===== config.mk =====
export PLATFORM = ihp-sg13g2
export DESIGN_NAME = imem_loader
export DESIGN_NICKNAME = d
export VERILOG_FILES = /design/src/rtl/loader_pkg.sv /design/src/rtl/word_assembler.sv /design/src/rtl/imem_loader.sv
export SDC_FILE = /design/constraint.sdc
export NUM_CORES = 1
export LEC_CHECK = 0
export ABC_AREA = 1
export BUFFER_PORTS_ARGS = -buffer_cell sg13g2_buf_2
export CAP_MARGIN = 15
export CORE_ASPECT_RATIO = 1.4
export CORE_UTILIZATION = 50
export DETAILED_ROUTE_END_ITERATION = 10
export PLACE_DENSITY = 0.83
export SLEW_MARGIN = 20
export SYNTH_ARGS = -nofsm -noshare
export SYNTH_HDL_FRONTEND = slang
export SYNTH_SLANG_ARGS = --single-unit

===== constraint.sdc =====
create_clock -name clk -period 1.9 [get_ports clk]
set_clock_uncertainty 0.2 [all_clocks]
set_input_delay 0.19 -clock clk [delete_from_list [all_inputs] [get_ports clk]]
set_output_delay 0.19 -clock clk [all_outputs]
set_load 0.01 [all_outputs]

===== src/rtl/loader_pkg.sv =====
// Shared constants for the instruction-memory loader: FSM state encoding and stream framing.
package loader_pkg;

  localparam int HDR_W          = 16;
  localparam int BYTES_PER_WORD = 4;

  localparam logic [2:0] ST_HDR_LO = 3'd0;
  localparam logic [2:0] ST_HDR_HI = 3'd1;
  localparam logic [2:0] ST_DATA   = 3'd2;
  localparam logic [2:0] ST_LAST   = 3'd3;
  localparam logic [2:0] ST_DONE   = 3'd4;
  localparam logic [2:0] ST_ERR    = 3'd5;
  localparam logic [2:0] ST_CHK    = 3'd6;

endpackage


===== src/rtl/word_assembler.sv =====
// Shifts payload bytes into a little-endian 32-bit word; word_done flags the 4th byte of a word.
module word_assembler
  import loader_pkg::*;
(
  input  logic        clk,
  input  logic        rst,
  input  logic        byte_en,
  input  logic [7:0]  byte_data,
  output logic [31:0] word_next,
  output logic        word_done
);

  logic [31:0] word_q;
  logic [1:0]  cnt;

  // Shift right so the first byte of a word ends up in bits 7:0.
  assign word_next = {byte_data, word_q[31:8]};
  assign word_done = byte_en && (cnt == 2'(BYTES_PER_WORD - 1));

  always_ff @(posedge clk) begin
    if (rst) begin
      word_q <= '0;
      cnt    <= '0;
    end else if (byte_en) begin
      word_q <= word_next;
      cnt    <= cnt + 2'd1;
    end
  end

endmodule


===== src/rtl/imem_loader.sv =====
// Loads a length-prefixed byte stream into instruction memory and holds the core in reset until done.
// Optional trailing checksum byte enabled by defining IMEM_LOADER_CHECKSUM_EN.
//
// state  | meaning
// HDR_LO | waiting for word-count low byte
// HDR_HI | waiting for word-count high byte, range check
// DATA   | accepting payload bytes
// LAST   | final word being written
// CHK    | waiting for checksum byte (checksum builds only)
// DONE   | load complete, core released (terminal)
// ERR    | load aborted (terminal)
module imem_loader
  import loader_pkg::*;
#(
  parameter int unsigned DEPTH     = 64,
  parameter logic [31:0] ADDR_BASE = 32'h0
) (
  input  logic        clk,
  input  logic        rst,
  input  logic        byte_valid,
  input  logic [7:0]  byte_data,
  output logic        byte_ready,
  output logic        imem_we,
  output logic [31:0] imem_addr,
  output logic [31:0] imem_wdata,
  output logic        core_rst,
  output logic        done,
  output logic        error
);

  localparam logic [31:0] DEPTH_W = DEPTH;

  logic [2:0]       state;
  logic [7:0]       n_lo;
  logic [HDR_W-1:0] n_words;
  logic [HDR_W-1:0] idx;
  logic [HDR_W-1:0] n_hdr;
  logic             hdr_ok;
  logic             xfer;
  logic             word_done;
  logic [31:0]      word_next;
`ifdef IMEM_LOADER_CHECKSUM_EN
  logic [7:0]       sum;
`endif

  always_comb begin
    byte_ready = 1'b0;
    if (!rst) begin
      byte_ready = (state == ST_HDR_LO) || (state == ST_HDR_HI) || (state == ST_DATA);
`ifdef IMEM_LOADER_CHECKSUM_EN
      if (state == ST_CHK) byte_ready = 1'b1;
`endif
    end
  end

  assign xfer   = byte_valid && byte_ready;
  assign n_hdr  = {byte_data, n_lo};
  assign hdr_ok = (n_hdr != '0) && ({16'd0, n_hdr} <= DEPTH_W);

  word_assembler u_asm (
    .clk       (clk),
    .rst       (rst),
    .byte_en   (xfer && (state == ST_DATA)),
    .byte_data (byte_data),
    .word_next (word_next),
    .word_done (word_done)
  );

  always_ff @(posedge clk) begin
    if (rst) begin
      state      <= ST_HDR_LO;
      n_lo       <= '0;
      n_words    <= '0;
      idx        <= '0;
      imem_we    <= 1'b0;
      imem_addr  <= ADDR_BASE;
      imem_wdata <= '0;
`ifdef IMEM_LOADER_CHECKSUM_EN
      sum        <= '0;
`endif
    end else begin
      imem_we <= 1'b0;
      case (state)
        ST_HDR_LO: if (xfer) begin
          n_lo  <= byte_data;
          state <= ST_HDR_HI;
        end
        ST_HDR_HI: if (xfer) begin
          n_words <= n_hdr;
          state   <= hdr_ok ? ST_DATA : ST_ERR;
        end
        ST_DATA: if (xfer) begin
`ifdef IMEM_LOADER_CHECKSUM_EN
          sum <= sum + byte_data;
`endif
          if (word_done) begin
            imem_we    <= 1'b1;
            imem_wdata <= word_next;
            imem_addr  <= ADDR_BASE + 32'({idx, 2'b00});
            idx        <= idx + 1'b1;
            if (idx == n_words - 1'b1) state <= ST_LAST;
          end
        end
`ifdef IMEM_LOADER_CHECKSUM_EN
        ST_LAST: state <= ST_CHK;
        ST_CHK: if (xfer) state <= (byte_data == sum) ? ST_DONE : ST_ERR;
`else
        ST_LAST: state <= ST_DONE;
`endif
        default: state <= state;
      endcase
    end
  end

  // Outputs decode directly from the state register so done and core_rst flip together.
  assign done     = (state == ST_DONE);
  assign error    = (state == ST_ERR);
  assign core_rst = (state != ST_DONE);

endmodule


# Word-level counts from Yosys, hierarchy flattened
# Index checks and enable logic that the tools add are counted.
[classes]
addsub = 3
n_lt_le_gt_ge = 1
eq_ne = 13
mux = 9
bitwise = 2
n_reduce_logical = 14
[op_table]
columns = ["op", "count"]
rows = [
  ["2-to-1 mux 3 bit", 6],
  ["adder 16 x 1 -> 16 bit (second input constant)", 1],
  ["== test 16 bit", 1],
  ["<= comparator 16 x 7 -> 1 bit (second input constant)", 1],
  ["nonzero test 16 bit", 1],
  ["subtractor 16 x 1 -> 16 bit (second input constant)", 1],
  ["one-hot mux 3 bit (4 select lines)", 1],
  ["== test 3 x 2 -> 1 bit (second input constant)", 2],
  ["== test 3 bit (second input constant)", 2],
  ["inequality test 2 bit (second input constant)", 3],
  ["AND reduction 6 bit", 1],
  ["logical AND 1 bit", 4],
  ["inequality test 2 x 1 -> 1 bit (second input constant)", 2],
  ["AND reduction 2 bit", 2],
  ["nonzero test 4 bit", 1],
  ["== test 3 x 1 -> 1 bit (second input constant)", 1],
  ["logical NOT 3 bit", 1],
  ["inequality test 3 bit (second input constant)", 1],
  ["AND reduction 3 bit", 1],
  ["OR reduction 3 bit", 1],
  ["adder 2 x 1 -> 2 bit (second input constant)", 1],
  ["== test 2 bit (second input constant)", 1],
  ["logical OR 1 bit", 2],
  ["2-to-1 mux 1 bit", 2],
  ["NOT 1 bit", 2],
]
[totals]
ff_bits = 126
in_bits = 11
output_inout_bits = 69
word_cells = 51

# Depth between registers and ports, before layout
# Gate-level depths: netlist of the first run.
[logic_depth]
ltp_word = 10
mapped_depth = 19

# Hierarchy
# From an unflattened synthesis of the first run, not the netlist that was laid out.
[hier_totals]
cells_unflattened = 681
area_unflattened_um2 = 10881.0
[by_module_without_submodules]
columns = ["module", "instances", "cells_each", "area_each_um2", "seq_area_each_um2"]
rows = [
  ["imem_loader", 1, 556, 8364.4, 4507.0],
  ["word_assembler", 1, 125, 2516.6, 1273.7],
]

# Worst setup path before layout of the first run
# Ideal clock, no wire load.
[synth_path]
path_type = "input -> register"
from = "in rst"
to = "reg state[0]"
setup_time_ns = 0.120
t_arrival_ns = 1.503
path_slack_ns = 0.077
stages = 19
path_buffers = 2
path_cell_list = "buf_4 -> inv_4 -> nand3_1 -> nor2b_2 -> nand2_2 -> buf_4 -> nor2b_2 -> nand2_2 -> nor2_1 -> nor2b_1 -> nand2_1 -> nor2b_1 -> nand3_1 -> nor3_2 -> nand3_1 -> nand2_2 -> nand2_2 -> nand2_1 -> nor2b_2"
[synth_between]
elab_chain_cells = 6
[synth_rtl]
columns = ["item", "line", "source"]
rows = [
  ["start, declared", "imem_loader.sv:19", "input logic rst,"],
  ["2-to-1 mux 1 bit", "imem_loader.sv:48", "if (!rst) begin"],
  ["logical AND 1 bit", "imem_loader.sv:56", "assign xfer = byte_valid && byte_ready;"],
  ["logical AND 1 bit", "imem_loader.sv:63", ".byte_en (xfer && (state == ST_DATA)),"],
  ["logical AND 1 bit", "word_assembler.sv:18", "assign word_done = byte_en && (cnt == 2'(BYTES_PER_WORD - 1));"],
  ["inequality test 2 x 1 -> 1 bit (no source line)", "--", ""],
  ["AND reduction 6 bit (no source line)", "--", ""],
  ["end signal, assigned", "imem_loader.sv:90", "state <= hdr_ok ? ST_DATA : ST_ERR;"],
  ["end signal, assigned", "imem_loader.sv:110", "default: state <= state;"],
  ["end, declared", "imem_loader.sv:33", "logic [2:0] state;"],
]
# Several ways; a longest one is shown, not always the timed one.
# A chain may end at the register's enable or synchronous reset.

# Worst setup path after layout of the first run
[layout_path]
from = "reg n_words[0]"
to = "reg state[0]"
[layout_between]
elab_chain_cells = 4
[layout_rtl]
columns = ["item", "line", "source"]
rows = [
  ["start, declared", "imem_loader.sv:35", "logic [HDR_W-1:0] n_words;"],
  ["start signal, assigned", "imem_loader.sv:89", "n_words <= n_hdr;"],
  ["subtractor 16 x 1 -> 16 bit", "imem_loader.sv:101", "if (idx == n_words - 1'b1) state <= ST_LAST;"],
  ["== test 16 bit", "imem_loader.sv:101", ""],
  ["inequality test 2 x 1 -> 1 bit (no source line)", "--", ""],
  ["AND reduction 6 bit (no source line)", "--", ""],
]
# No other way between the ends.

==> results.md, run 1 <==
- Outcome: finished, violations left
- Failing checks: fanout limit, setup timing
- Power consumption: about 7.4 mW
- Starting density of the core: 0.509
- Cell type with the largest total area after synthesis: sg13g2_dfrbpq_1
- Max-capacitance violation count: 0
- Final hold violations: 0
- Area share of the leading cell type in the synthesized netlist: 0.572
- Cell count after placement: 836
- Number of detailed-routing iterations run before antenna repair: 4
- Post-synthesis simple-gate area fraction: 0.140
- Count of antenna diodes in the layout: 0
- Number of distinct library cells after synthesis: 27
- Critical path startpoint category: flip-flop
- Clock tree from TritonCTS: built
- Die W: 155 µm
- HPWL after detailed placement: roughly 13000 µm
- Max_slew headroom: 0.856
- Final Max Slew Viols: 0
- Area growth syn-to-layout: 39.4%
- Maximum clock frequency: between 0.4 and 0.5 GHz
- Overall die height: ~200 µm
- IO Pins: 80
- Die area: 31500 µm²
- Areal power density over the cells: about 530 nW/µm²
- Count of yosys warnings during synthesis: 1
- Final estimated routing congestion in global placement: 0.532
- H-Tree Level Count: 5
- Clock insertion delay at the later pin of the skew report: ~0.36 ns
- Worst Setup End Kind: flip-flop
- Area fraction in compound gates after synthesis: 0.181
- Post-DRT Antenna Nets: 0
- Proportion of layout cells with a drive suffix above 1: 0.204
- Syn Inst Count: between 600 and 700
- Most frequent CP cell: sg13g2_nand2_2
- Xor and xnor fraction of the mapped netlist area: 0.0215
- Row count: between 40 and 50
- Main combinational cell family by area after synthesis: compound AO/OA/AOI/OAI gates
- Clock period minus final worst setup slack: 2.06 ns
- Aggregate global-route resource usage: 0.0865
- Critical path start-end classification: reg -> reg
- Final net count: approximately 970
- Summed area of non-filler cells in the final layout: roughly 14000 µm²
- Pins over their fanout limit: 1
- PortBufs: 63
- Netlist area before placement: between 10000 and 15000 µm²
- Peak supply drop: just over 0.008 V
- Worst Reg-to-Reg Cells: 16
- Critical hold path startpoint: byte_valid
- Setup repair after global routing missed its margin: true
- Final hold slack: around 0.054 ns
- Number of stages on the worst hold path: 5
- Final Core Density: 0.709
- Pin count of the biggest net entering global routing: 17
- GRT overflow: 0
- Tap Count: 0
- Req. time, crit path: 1.94 ns
- Hold Path End: state[1]
- Number of global-route vias before repair: slightly below 5000
- Crit-path leading delay family: simple AND/OR/NAND/NOR gates
- Final period util: 1.09
- Area after detailed placement: about 12000 µm²
- Global-route wire length before repair: approximately 32000 µm
- Flip-flop and latch count after synthesis: about 120
- Startpoint of the lowest-slack register-to-register path: n_words[0]
- Total negative slack for setup checks: -0.780 ns
- Dpl ws: -0.180 ns
- Arrival time of the worst setup path: between 2 and 2.5 ns
- CP Cell Sequence: nor2_2 -> nand4_1 -> nor3_2 -> nand3_1 -> buf_2 -> nor2_2 -> nand3_1 -> nand2_1 -> nand2_2 -> xnor2_1 -> nor3_2 -> nand3_1 -> nand2_2 -> nand2_2 -> nand2_2 -> nor2b_2
- Largest driver fanout on the critical path: 4
- Worst R2R Setup Slack: -0.16 ns
- Clock-pin transition on the worst setup and hold timing paths: roughly 0.02 ns
- CP max stage delay: 0.18 ns
- Final instance count without filler cells: about 970
- Buffers plus inverters on the worst setup path: 1
- PnR worst setup slack: -0.163 ns
- Slew of the pin with the lowest slew margin: roughly 0.36 ns
- Starting DRT DRC Count: roughly 370
- Root cell of the clock tree: sg13g2_buf_8
- Multiplexer share of the synthesized area: 0
- Share of the yosys chip area belonging to registers: 0.572
- Largest cells by area after synthesis: sg13g2_dfrbpq_1, sg13g2_a21oi_1, sg13g2_o21ai_1
- Routed vias: between 5000 and 6000
- Number of buffers between clock root and the deepest sink: 3
- Final wirelength: between 20000 and 25000 µm
- Syn_area_per_cell: ~16 µm²
- Worst flop-to-flop path endpoint: state[0]
- Core region area: around 20000 µm²
- Lkg Pwr: approximately 480 nW
- Initial antenna violation count: 0
- Final routed DRC violation total: 0
- Vias per inst: roughly 5.3
- Cell with the largest stage delay on the worst path: sg13g2_dfrbpq_2
- Worst min-delay path category: in -> reg
- TritonCTS sink count: 118
- Cts bufs inserted: between 40 and 50
- Final number of setup-violating endpoints: 9
- Average routed wire per standard cell: ~22 µm
## layer usage
layer / wire length, µm / vias to the layer above / share of wire / global-route usage
Metal1: - / 2705 / - / -
Metal2: 11400 / 2295 / 0.55 / 0.228
Metal3: 8280 / 155 / 0.40 / 0.125
Metal5: 0 / - / 0 / 0
Metal4: 1110 / 0 / 0.053 / 0.00368
## worst reg2reg max path: stages, from the launching register on
cell             delay (ns)
sg13g2_dfrbpq_2        0.18
sg13g2_nor2_2          0.09
sg13g2_nand4_1         0.17
sg13g2_nor3_2          0.14
sg13g2_nand3_1         0.11
sg13g2_buf_2           0.12
sg13g2_nor2_2          0.08
sg13g2_nand3_1         0.11
sg13g2_nand2_1         0.07
sg13g2_nand2_2         0.05
sg13g2_xnor2_1         0.10
sg13g2_nor3_2          0.11
sg13g2_nand3_1         0.10
sg13g2_nand2_2         0.06
sg13g2_nand2_2         0.07
sg13g2_nand2_2         0.05
sg13g2_nor2b_2         0.11
## synth_stat cells
library cell,n
sg13g2_nor3_1,24
sg13g2_and2_1,2
sg13g2_buf_4,4
sg13g2_a21oi_1,103
sg13g2_xor2_1,2
sg13g2_inv_4,1
sg13g2_nor4_1,5
sg13g2_dfrbpq_1,118
sg13g2_nor2b_1,4
sg13g2_nor2_2,8
sg13g2_nand4_1,5
sg13g2_buf_2,2
sg13g2_tielo,1
sg13g2_and3_1,1
sg13g2_nand2b_1,1
sg13g2_tiehi,1
sg13g2_nor3_2,5
sg13g2_nand2_1,50
sg13g2_inv_2,2
sg13g2_nor2_1,27
sg13g2_nand2_2,10
sg13g2_nor2b_2,3
sg13g2_buf_1,44
sg13g2_nand3_1,15
sg13g2_xnor2_1,13
sg13g2_o21ai_1,99
sg13g2_inv_1,79
## flip-flops by register name, indices dropped and copies added, names as in the netlist, 2 cells and up
| signal | count |
|---|---|
| n_lo | 8 |
| state | 3 |
| imem_wdata | 32 |
| imem_addr | 16 |
| idx | 16 |
| u_asm.cnt | 2 |
| n_words | 16 |
| u_asm.word_q | 24 |
## layout make-up
type | instances | area [µm²]
Sequential cell | 118 | 5790
Fill cell | 827 | 5780
Multi-Input combinational cell | 377 | 3550
Timing Repair Buffer | 195 | 1760
Clock buffer | 49 | 1500
Tie cell | 134 | 973
Inverter | 82 | 464
Clock inverter | 10 | 54.4
## what timing repair did
action,CTS,global route
endpoints found under the setup margin,10,73
hold buffers,12,0
setup buffers,56,20
hold endpoints to repair,42,0
pin swaps,19,17
resized for setup,16,44
## cell families (layout without fill, tap and decap cells)
kind of cell	after synthesis	count (layout)
AO/OA/AOI/OAI	202	202
XOR/XNOR	15	15
buffers and inverters	132	336
flip-flops	118	118
other	2	134
AND/OR/NAND/NOR	160	160
## worst max path at each step
stage,start,end,cells after the start
floorplan,rst,state[0],19
global placement,rst,state[0],18
detailed placement,rst,state[0],18
CTS,n_words[1],state[0],18
global route,n_words[0],state[0],17
finish,n_words[0],state[0],16
## where the power goes
| group | switching [mW] | total [mW] | internal [mW] |
|---|---|---|---|
| registers | 0.0259 | 3.47 | 3.44 |
| clock network | 0.985 | 3.49 | 2.50 |
| logic | 0.275 | 0.449 | 0.174 |
## layout by cell type, fill, tap and decap left out, drive strengths merged
cell type / count
buf: 232
tiehi: 118
dfrbpq: 118
a21oi: 103
o21ai: 99
inv: 92
nand2: 60
nor2: 35
nor3: 29
tielo: 16
nand3: 15
xnor2: 13
dlygate4sd3: 12
nor2b: 7
nand4: 5
nor4: 5
xor2: 2
and2: 2
nand2b: 1
and3: 1
Power figures use the tool's default switching activity.
==> run 2: changes to the inputs <==
--- a/config.mk
+++ b/config.mk
@@ -12,6 +12,7 @@
 export CORE_UTILIZATION = 50
 export DETAILED_ROUTE_END_ITERATION = 10
 export PLACE_DENSITY = 0.83
+export SKIP_LAST_GASP = 1
 export SLEW_MARGIN = 20
 export SYNTH_ARGS = -nofsm -noshare
 export SYNTH_HDL_FRONTEND = slang
==> run 2 against run 1 <==
  * The run still ends with fanout limit, setup timing unresolved
  * Routed wire length down 0.91%
  * Sequential power barely moved
  * Global-route usage unchanged
==> results.md, run 2 (synthesis results as in run 1) <==
- Count of antenna diodes in the layout: 0 (unchanged)
- Number of buffers between clock root and the deepest sink: 3 (unchanged)
- H-Tree Level Count: 5 (unchanged)
- Area growth syn-to-layout: 39.2%
- Worst min-delay path category: in -> reg
- Final number of setup-violating endpoints: 11 (+2)
- HPWL after detailed placement: 13400 µm (unchanged)
- PortBufs: 63 (unchanged)
- Commonest non-fill, non-tap cell in the layout: sg13g2_tiehi
- Max FFs per register: 32 (unchanged)
- Total negative slack for setup checks: -0.850 ns (-0.0705 ns)
- Final routed DRC violation total: 0 (unchanged)
- Final wirelength: 20600 µm (-0.91%)
- Peak supply drop: 0.00805 V (about the same)
- Max-capacitance violation count: 0 (unchanged)
- Global-route wire length before repair: 31500 µm (unchanged)
- Buffers plus inverters on the worst setup path: 6 (+5)
- Vias per inst: 5.32 (-0.37%)
- Root cell of the clock tree: sg13g2_buf_8
- Tap Count: 0 (unchanged)
- Pin count of the biggest net entering global routing: 17 (unchanged)
- Core region area: 19900 µm² (unchanged)
- Critical path start-end classification: reg -> reg
- Final instance count without filler cells: 968 (+0.31%)
- Die area: 31500 µm² (unchanged)
- Initial antenna violation count: 0 (unchanged)
- Slew of the pin with the lowest slew margin: 0.365 ns (+0.00477 ns)
- CP Cell Sequence: inv_4 -> nand3_1 -> nor2b_2 -> nand2_2 -> nor2b_2 -> buf_2 -> nand2_2 -> buf_4 -> nor2_2 -> inv_2 -> nor2_2 -> nand3_1 -> nor2_2 -> nand2_2 -> nor2_2 -> nand2_2 -> buf_1 -> inv_1 -> nor3_1
- CP max stage delay: 0.19 ns (about the same)
- Starting density of the core: 0.509 (unchanged)
- Post-DRT Antenna Nets: 0 (unchanged)
- Clock tree from TritonCTS: built
- Registers with the most flip-flops: imem_wdata (32), u_asm.word_q (24)
- Final period util: 1.06 (-0.0289)
- Final Core Density: 0.708 (-0.00100)
- Aggregate global-route resource usage: 0.0865 (unchanged)
- IO Pins: 80 (unchanged)
- Critical path startpoint category: flip-flop
- Arrival time of the worst setup path: 2.04 ns (-0.06 ns)
- Commonest cells after routing, fill and taps aside: sg13g2_tiehi, sg13g2_dfrbpq_1, sg13g2_a21oi_1
- Final Max Slew Viols: 0 (unchanged)
- Lkg Pwr: 475 nW (-0.80%)
- Maximum clock frequency: 0.498 GHz (+2.7%)
- Clock insertion delay at the later pin of the skew report: 0.36 ns (about the same)
- Final estimated routing congestion in global placement: 0.532 (unchanged)
- Die W: 155 µm (unchanged)
- Number of global-route vias before repair: 4968 (unchanged)
- TritonCTS sink count: 118 (unchanged)
- Outcome: finished, violations left
- Routed vias: 5152 (-0.058%)
- Max_slew headroom: 0.855 (-0.00190)
- Proportion of layout cells with a drive suffix above 1: 0.197 (-0.00683)
- Launch point of the worst path: state[2]
- Critical Path End: idx[13]
- Summed area of non-filler cells in the final layout: 14100 µm² (-0.14%)
- Startpoint of the lowest-slack register-to-register path: state[2]
- Worst Setup End Kind: flip-flop
- Final hold violations: 0 (unchanged)
- Clock-pin transition on the worst setup and hold timing paths: 0.02 ns (about the same)
- Overall die height: 203 µm (unchanged)
- GRT overflow: 0 (unchanged)
- Worst path depth: 19 (+3)
- Row count: 44 (unchanged)
- Worst flop-to-flop path endpoint: idx[13]
- Area after detailed placement: 11700 µm² (unchanged)
- Clock period minus final worst setup slack: 2.01 ns (-0.0549 ns)
- Areal power density over the cells: 526 nW/µm² (about the same)
- PnR worst setup slack: -0.108 ns (+0.0549 ns)
- Crit-path leading delay family: simple AND/OR/NAND/NOR gates
- Worst Reg-to-Reg Cells: 19 (+3)
- Pins over their fanout limit: 1 (unchanged)
- Setup repair after global routing missed its margin: true
- Final net count: 971 (+0.31%)
- Starting DRT DRC Count: 377 (+0.80%)
- Worst R2R Setup Slack: -0.11 ns (+0.05 ns)
- Average routed wire per standard cell: 21.3 µm (-1.2%)
- Register with the most flip-flops: imem_wdata
- Number of detailed-routing iterations run before antenna repair: 4 (unchanged)
- Cell count after placement: 836 (unchanged)
- Failing checks: fanout limit, setup timing
- Cts bufs inserted: 49 (unchanged)
- Largest driver fanout on the critical path: 5 (+1)
- Cell with the largest stage delay on the worst path: sg13g2_dfrbpq_2
- Req. time, crit path: 1.93 ns (about the same)
-- run 2: worst min-delay path by stage --
stage                          start          endpoint  slack [ns]  cells past startpoint
global route              byte_valid          state[1]        0.06                      5
global placement       imem_wdata[1]     imem_wdata[1]        0.08                      2
detailed placement     imem_wdata[1]     imem_wdata[1]        0.08                      2
floorplan           u_asm.word_q[10]  u_asm.word_q[10]        0.07                      2
finish                    byte_valid          state[1]        0.05                      5
CTS                              rst     imem_addr[15]        0.05                      4
-- run 2: area by class of cell --
| type | count | area [µm²] |
|---|---|---|
| fillers | 850 | 5800 |
| flip-flops and latches | 118 | 5790 |
| multi-input cells | 377 | 3530 |
| repair buffers | 198 | 1760 |
| clock buffers | 49 | 1500 |
| tie cells | 134 | 973 |
| inverters | 82 | 464 |
| clock inverters | 10 | 54.4 |
-- run 2: through the flow --
step | total power [mW] | hold WS (ns) | worst slack (ns)
after floorplan | 3.77 | 0.0692 | 0.0775
after global placement | 3.84 | 0.0784 | -0.180
after detailed placement | 3.85 | 0.0823 | -0.180
after CTS | 7.37 | 0.0468 | -0.0806
after global routing | 7.61 | 0.0617 | -0.312
final | 7.40 | 0.0529 | -0.108
-- run 2: report_power, final --
part / internal [mW] / total, mW / switching [mW]
Clock: 2.50 / 3.49 / 0.983
Sequential: 3.44 / 3.47 / 0.0260
Combinational: 0.176 / 0.446 / 0.270
Total: 6.12 / 7.40 / 1.28
-- run 2: what timing repair did --
item | in CTS | in global routing
endpoints found under the hold margin | 42 | 0
setup buffers | 56 | 22
gates resized for setup | 15 | 36
endpoints found under the setup margin | 10 | 76
hold buffers | 12 | 0
pin swaps | 18 | 18
-- run 2: routing by layer --
metal	wire length, µm	global-route usage	part of all wire	vias up
Metal2	11300	0.228	0.55	2257
Metal5	4	0	0.00019	-
Metal3	8150	0.125	0.39	178
Metal4	1140	0.00368	0.055	2
Metal1	-	-	-	2715
-- run 2: worst register-to-register path: cells and delay by family, from the launching register on --
| kind | cells | stage delay [ns] |
|---|---|---|
| flops | 1 | 0.19 |
| simple gates | 13 | 1.11 |
| buf+inv | 6 | 0.38 |
==> run 3: changes to the inputs <==
--- a/config.mk
+++ b/config.mk
@@ -6,12 +6,14 @@
 export NUM_CORES = 1
 export LEC_CHECK = 0
 export ABC_AREA = 1
+export ABC_CLOCK_PERIOD_IN_PS = 1900
 export BUFFER_PORTS_ARGS = -buffer_cell sg13g2_buf_2
 export CAP_MARGIN = 15
 export CORE_ASPECT_RATIO = 1.4
 export CORE_UTILIZATION = 50
 export DETAILED_ROUTE_END_ITERATION = 10
 export PLACE_DENSITY = 0.83
+export REMOVE_ABC_BUFFERS = 1
 export SKIP_LAST_GASP = 1
 export SLEW_MARGIN = 20
 export SYNTH_ARGS = -nofsm -noshare
==> run 3 against run 2 <==
  * The flow still finishes with violations (fanout limit, setup timing)
  * Hold slack better by 0.00086 ns
  * Register-to-register slack better by 0.05 ns
  * Non-clock buffer count down 30
  * Routed wire length fell by 4.0%
  * Core utilization shrank 1.0 points
  * Global-route usage about the same
==> results.md, run 3 (synthesis results as in run 1) <==
- Starting density of the core: 0.509 (unchanged)
- Clock network fraction of total power: 0.471 (about the same)
- Clock period minus final worst setup slack: 1.95 ns (-0.0546 ns)
- Aggregate global-route resource usage: 0.0866 (about the same)
- Row count: 44 (unchanged)
- Die area: 31500 µm² (unchanged)
- Summed area of non-filler cells in the final layout: 13900 µm² (-1.4%)
- Registers with the most flip-flops: imem_wdata (32), u_asm.word_q (24)
- Global-route wire length before repair: 31600 µm (+0.32%)
- Cell count after placement: 850 (+1.7%)
- Final estimated routing congestion in global placement: 0.516 (-3.0%)
- GRT overflow: 0 (unchanged)
- Total negative slack for setup checks: -0.113 ns (+0.737 ns)
- Cell with the largest stage delay on the worst path: sg13g2_dfrbpq_2
- Pin count of the biggest net entering global routing: 17 (unchanged)
- Area growth syn-to-layout: 37.3%
- Areal power density over the cells: 532 nW/µm² (+1.1%)
- HPWL after detailed placement: 13700 µm (+1.8%)
- Tap Count: 0 (unchanged)
- IO Pins: 80 (unchanged)
- Die W: 155 µm (unchanged)
- Startpoint of the lowest-slack register-to-register path: state[2]
- Slew of the pin with the lowest slew margin: 0.377 ns (+0.0126 ns)
- PortBufs: 63 (unchanged)
- Clock-pin transition on the worst setup and hold timing paths: 0.02 ns (about the same)
- Peak supply drop: 0.00918 V (+14%)
- Dpl ws: -0.106 ns (+0.0735 ns)
- Root cell of the clock tree: sg13g2_buf_8
- Failing checks: fanout limit, setup timing
- Arrival time of the worst setup path: 2.00 ns (-0.04 ns)
- Register with the most flip-flops: imem_wdata
- Net switching power: 1.26 mW (-1.5%)
- Final hold violations: 0 (unchanged)
- Clock tree from TritonCTS: built
- Worst R2R Setup Slack: -0.05 ns (+0.05 ns)
- Setup repair after global routing missed its margin: true
- Largest driver fanout on the critical path: 5 (unchanged)
- Worst min-delay path category: in -> reg
- Post-DRT Antenna Nets: 0 (unchanged)
- Worst Reg-to-Reg Cells: 17 (-2)
- Core region area: 19900 µm² (unchanged)
- Proportion of layout cells with a drive suffix above 1: 0.181 (-0.0161)
- Final wirelength: 19800 µm (-4.0%)
- Outcome: finished, violations left
- PnR worst setup slack: -0.0533 ns (+0.0546 ns)
- Final period util: 1.03 (-0.0287)
- Lkg Pwr: 482 nW (+1.3%)
- Max_slew headroom: 0.850 (-0.00501)
- CP Cell Sequence: inv_4 -> nand3_1 -> nor2b_2 -> nand2_2 -> nor2b_2 -> nand2_2 -> nor2_2 -> nor2b_2 -> nand2_1 -> nor2b_1 -> nand3_1 -> nor3_2 -> nand3_1 -> nand2_2 -> nand2_2 -> nand2_1 -> nor2b_2
- Worst Setup End Kind: flip-flop
- Clock insertion delay at the later pin of the skew report: 0.36 ns (about the same)
- Final Max Slew Viols: 0 (unchanged)
- Area after detailed placement: 11900 µm² (+1.8%)
- CP max stage delay: 0.20 ns (about the same)
- Commonest non-fill, non-tap cell in the layout: sg13g2_tiehi
- TritonCTS sink count: 118 (unchanged)
- Final number of setup-violating endpoints: 5 (-6)
- Req. time, crit path: 1.94 ns (about the same)
- Critical path start-end classification: reg -> reg
- Number of global-route vias before repair: 4952 (-0.32%)
- # fillers: 897 (+5.5%)
- Overall die height: 203 µm (unchanged)
- Number of buffers between clock root and the deepest sink: 3 (unchanged)
- Starting DRT DRC Count: 276 (-27%)
- Critical hold path startpoint: rst
- Power share of the combinational group: 0.059 (about the same)
- Vias per inst: 5.29 (-0.53%)
- Max-capacitance violation count: 0 (unchanged)
- Switching part of the total: 0.171 (-0.00209)
- Average routed wire per standard cell: 21.1 µm (-0.98%)
- Final hold slack: 0.0537 ns (+0.000857 ns)
- Number of stages on the worst hold path: 5 (unchanged)
- H-Tree Level Count: 5 (unchanged)
- Number of detailed-routing iterations run before antenna repair: 4 (unchanged)
- Cts bufs inserted: 49 (unchanged)
- Initial antenna violation count: 0 (unchanged)
- Critical path startpoint category: flip-flop
- Maximum clock frequency: 0.512 GHz (+2.8%)
- Count of antenna diodes in the layout: 0 (unchanged)
- Final instance count without filler cells: 938 (-3.1%)
- Hold Path End: imem_addr[5]
- Commonest cells after routing, fill and taps aside: sg13g2_tiehi, sg13g2_dfrbpq_1, sg13g2_a21oi_1
- Worst flop-to-flop path endpoint: state[0]
- Final routed DRC violation total: 0 (unchanged)
- Max FFs per register: 32 (unchanged)
- Pins over their fanout limit: 1 (unchanged)
- Design internal power: 6.12 mW (about the same)
- Sequential power share: 0.470 (about the same)
- Final net count: 941 (-3.1%)
- Routed vias: 4966 (-3.6%)
run 3: cell types whose count changed in the layout (fill, tap and decap cells not counted), sizes merged:
cell and change:
buf -28, dlygate4sd3 -2
run 3: critical path, delay by kind of cell (launching register included):
family / cells / cell delay, ns
buffers and inverters: 1 / 0.04
flip-flops: 1 / 0.20
AND/OR/NAND/NOR: 16 / 1.38
run 3: worst max path at each step:
stage | start | to | cells past startpoint
after floorplan | rst | idx[10] | 9
after CTS | n_words[0] | state[0] | 14
final | state[2] | state[0] | 17
after global placement | rst | state[0] | 18
after detailed placement | rst | state[0] | 18
after global routing | state[2] | state[0] | 17
run 3: metal layers:
metal	routed length (µm)	GRT usage
Metal2	11600	0.240
Metal3	7310	0.117
Metal4	942	0.00311
Metal5	0	0
run 3: metrics by stage:
| step | power [mW] | utilization |
|---|---|---|
| 2_1_floorplan | 3.75 | - |
| 3_3_place_gp | 3.86 | 0.600 |
| 3_5_place_dp | 3.87 | 0.600 |
| 4_1_cts | 7.38 | 0.688 |
| 5_1_grt | 7.59 | 0.698 |
| 6_report | 7.38 | 0.698 |
run 3: power groups by stage:
stage / Sequential (mW) / Combinational (mW) / Clock, mW
floorplan: 3.48 / 0.269 / 0
global placement: 3.49 / 0.369 / 0
detailed placement: 3.49 / 0.383 / 0
CTS: 3.46 / 0.414 / 3.50
global route: 3.47 / 0.486 / 3.64
finish: 3.46 / 0.434 / 3.48
run 3: area by class of cell:
cell class / count / area (µm²) / area share
multi-input cells: 377 / 3490 / 0.252
tie cells: 134 / 973 / 0.0701
flip-flops and latches: 118 / 5780 / 0.417
repair buffers: 168 / 1610 / 0.116
clock buffers: 49 / 1500 / 0.108
inverters: 82 / 459 / 0.0331
clock inverters: 10 / 54.4 / 0.00392
run 3: what timing repair did:
item,in CTS,in global routing
pin swaps,4,17
resized for setup,2,21
setup buffers,5,15
hold buffers,10,0
setup endpoints to repair,4,34
hold endpoints to repair,33,0
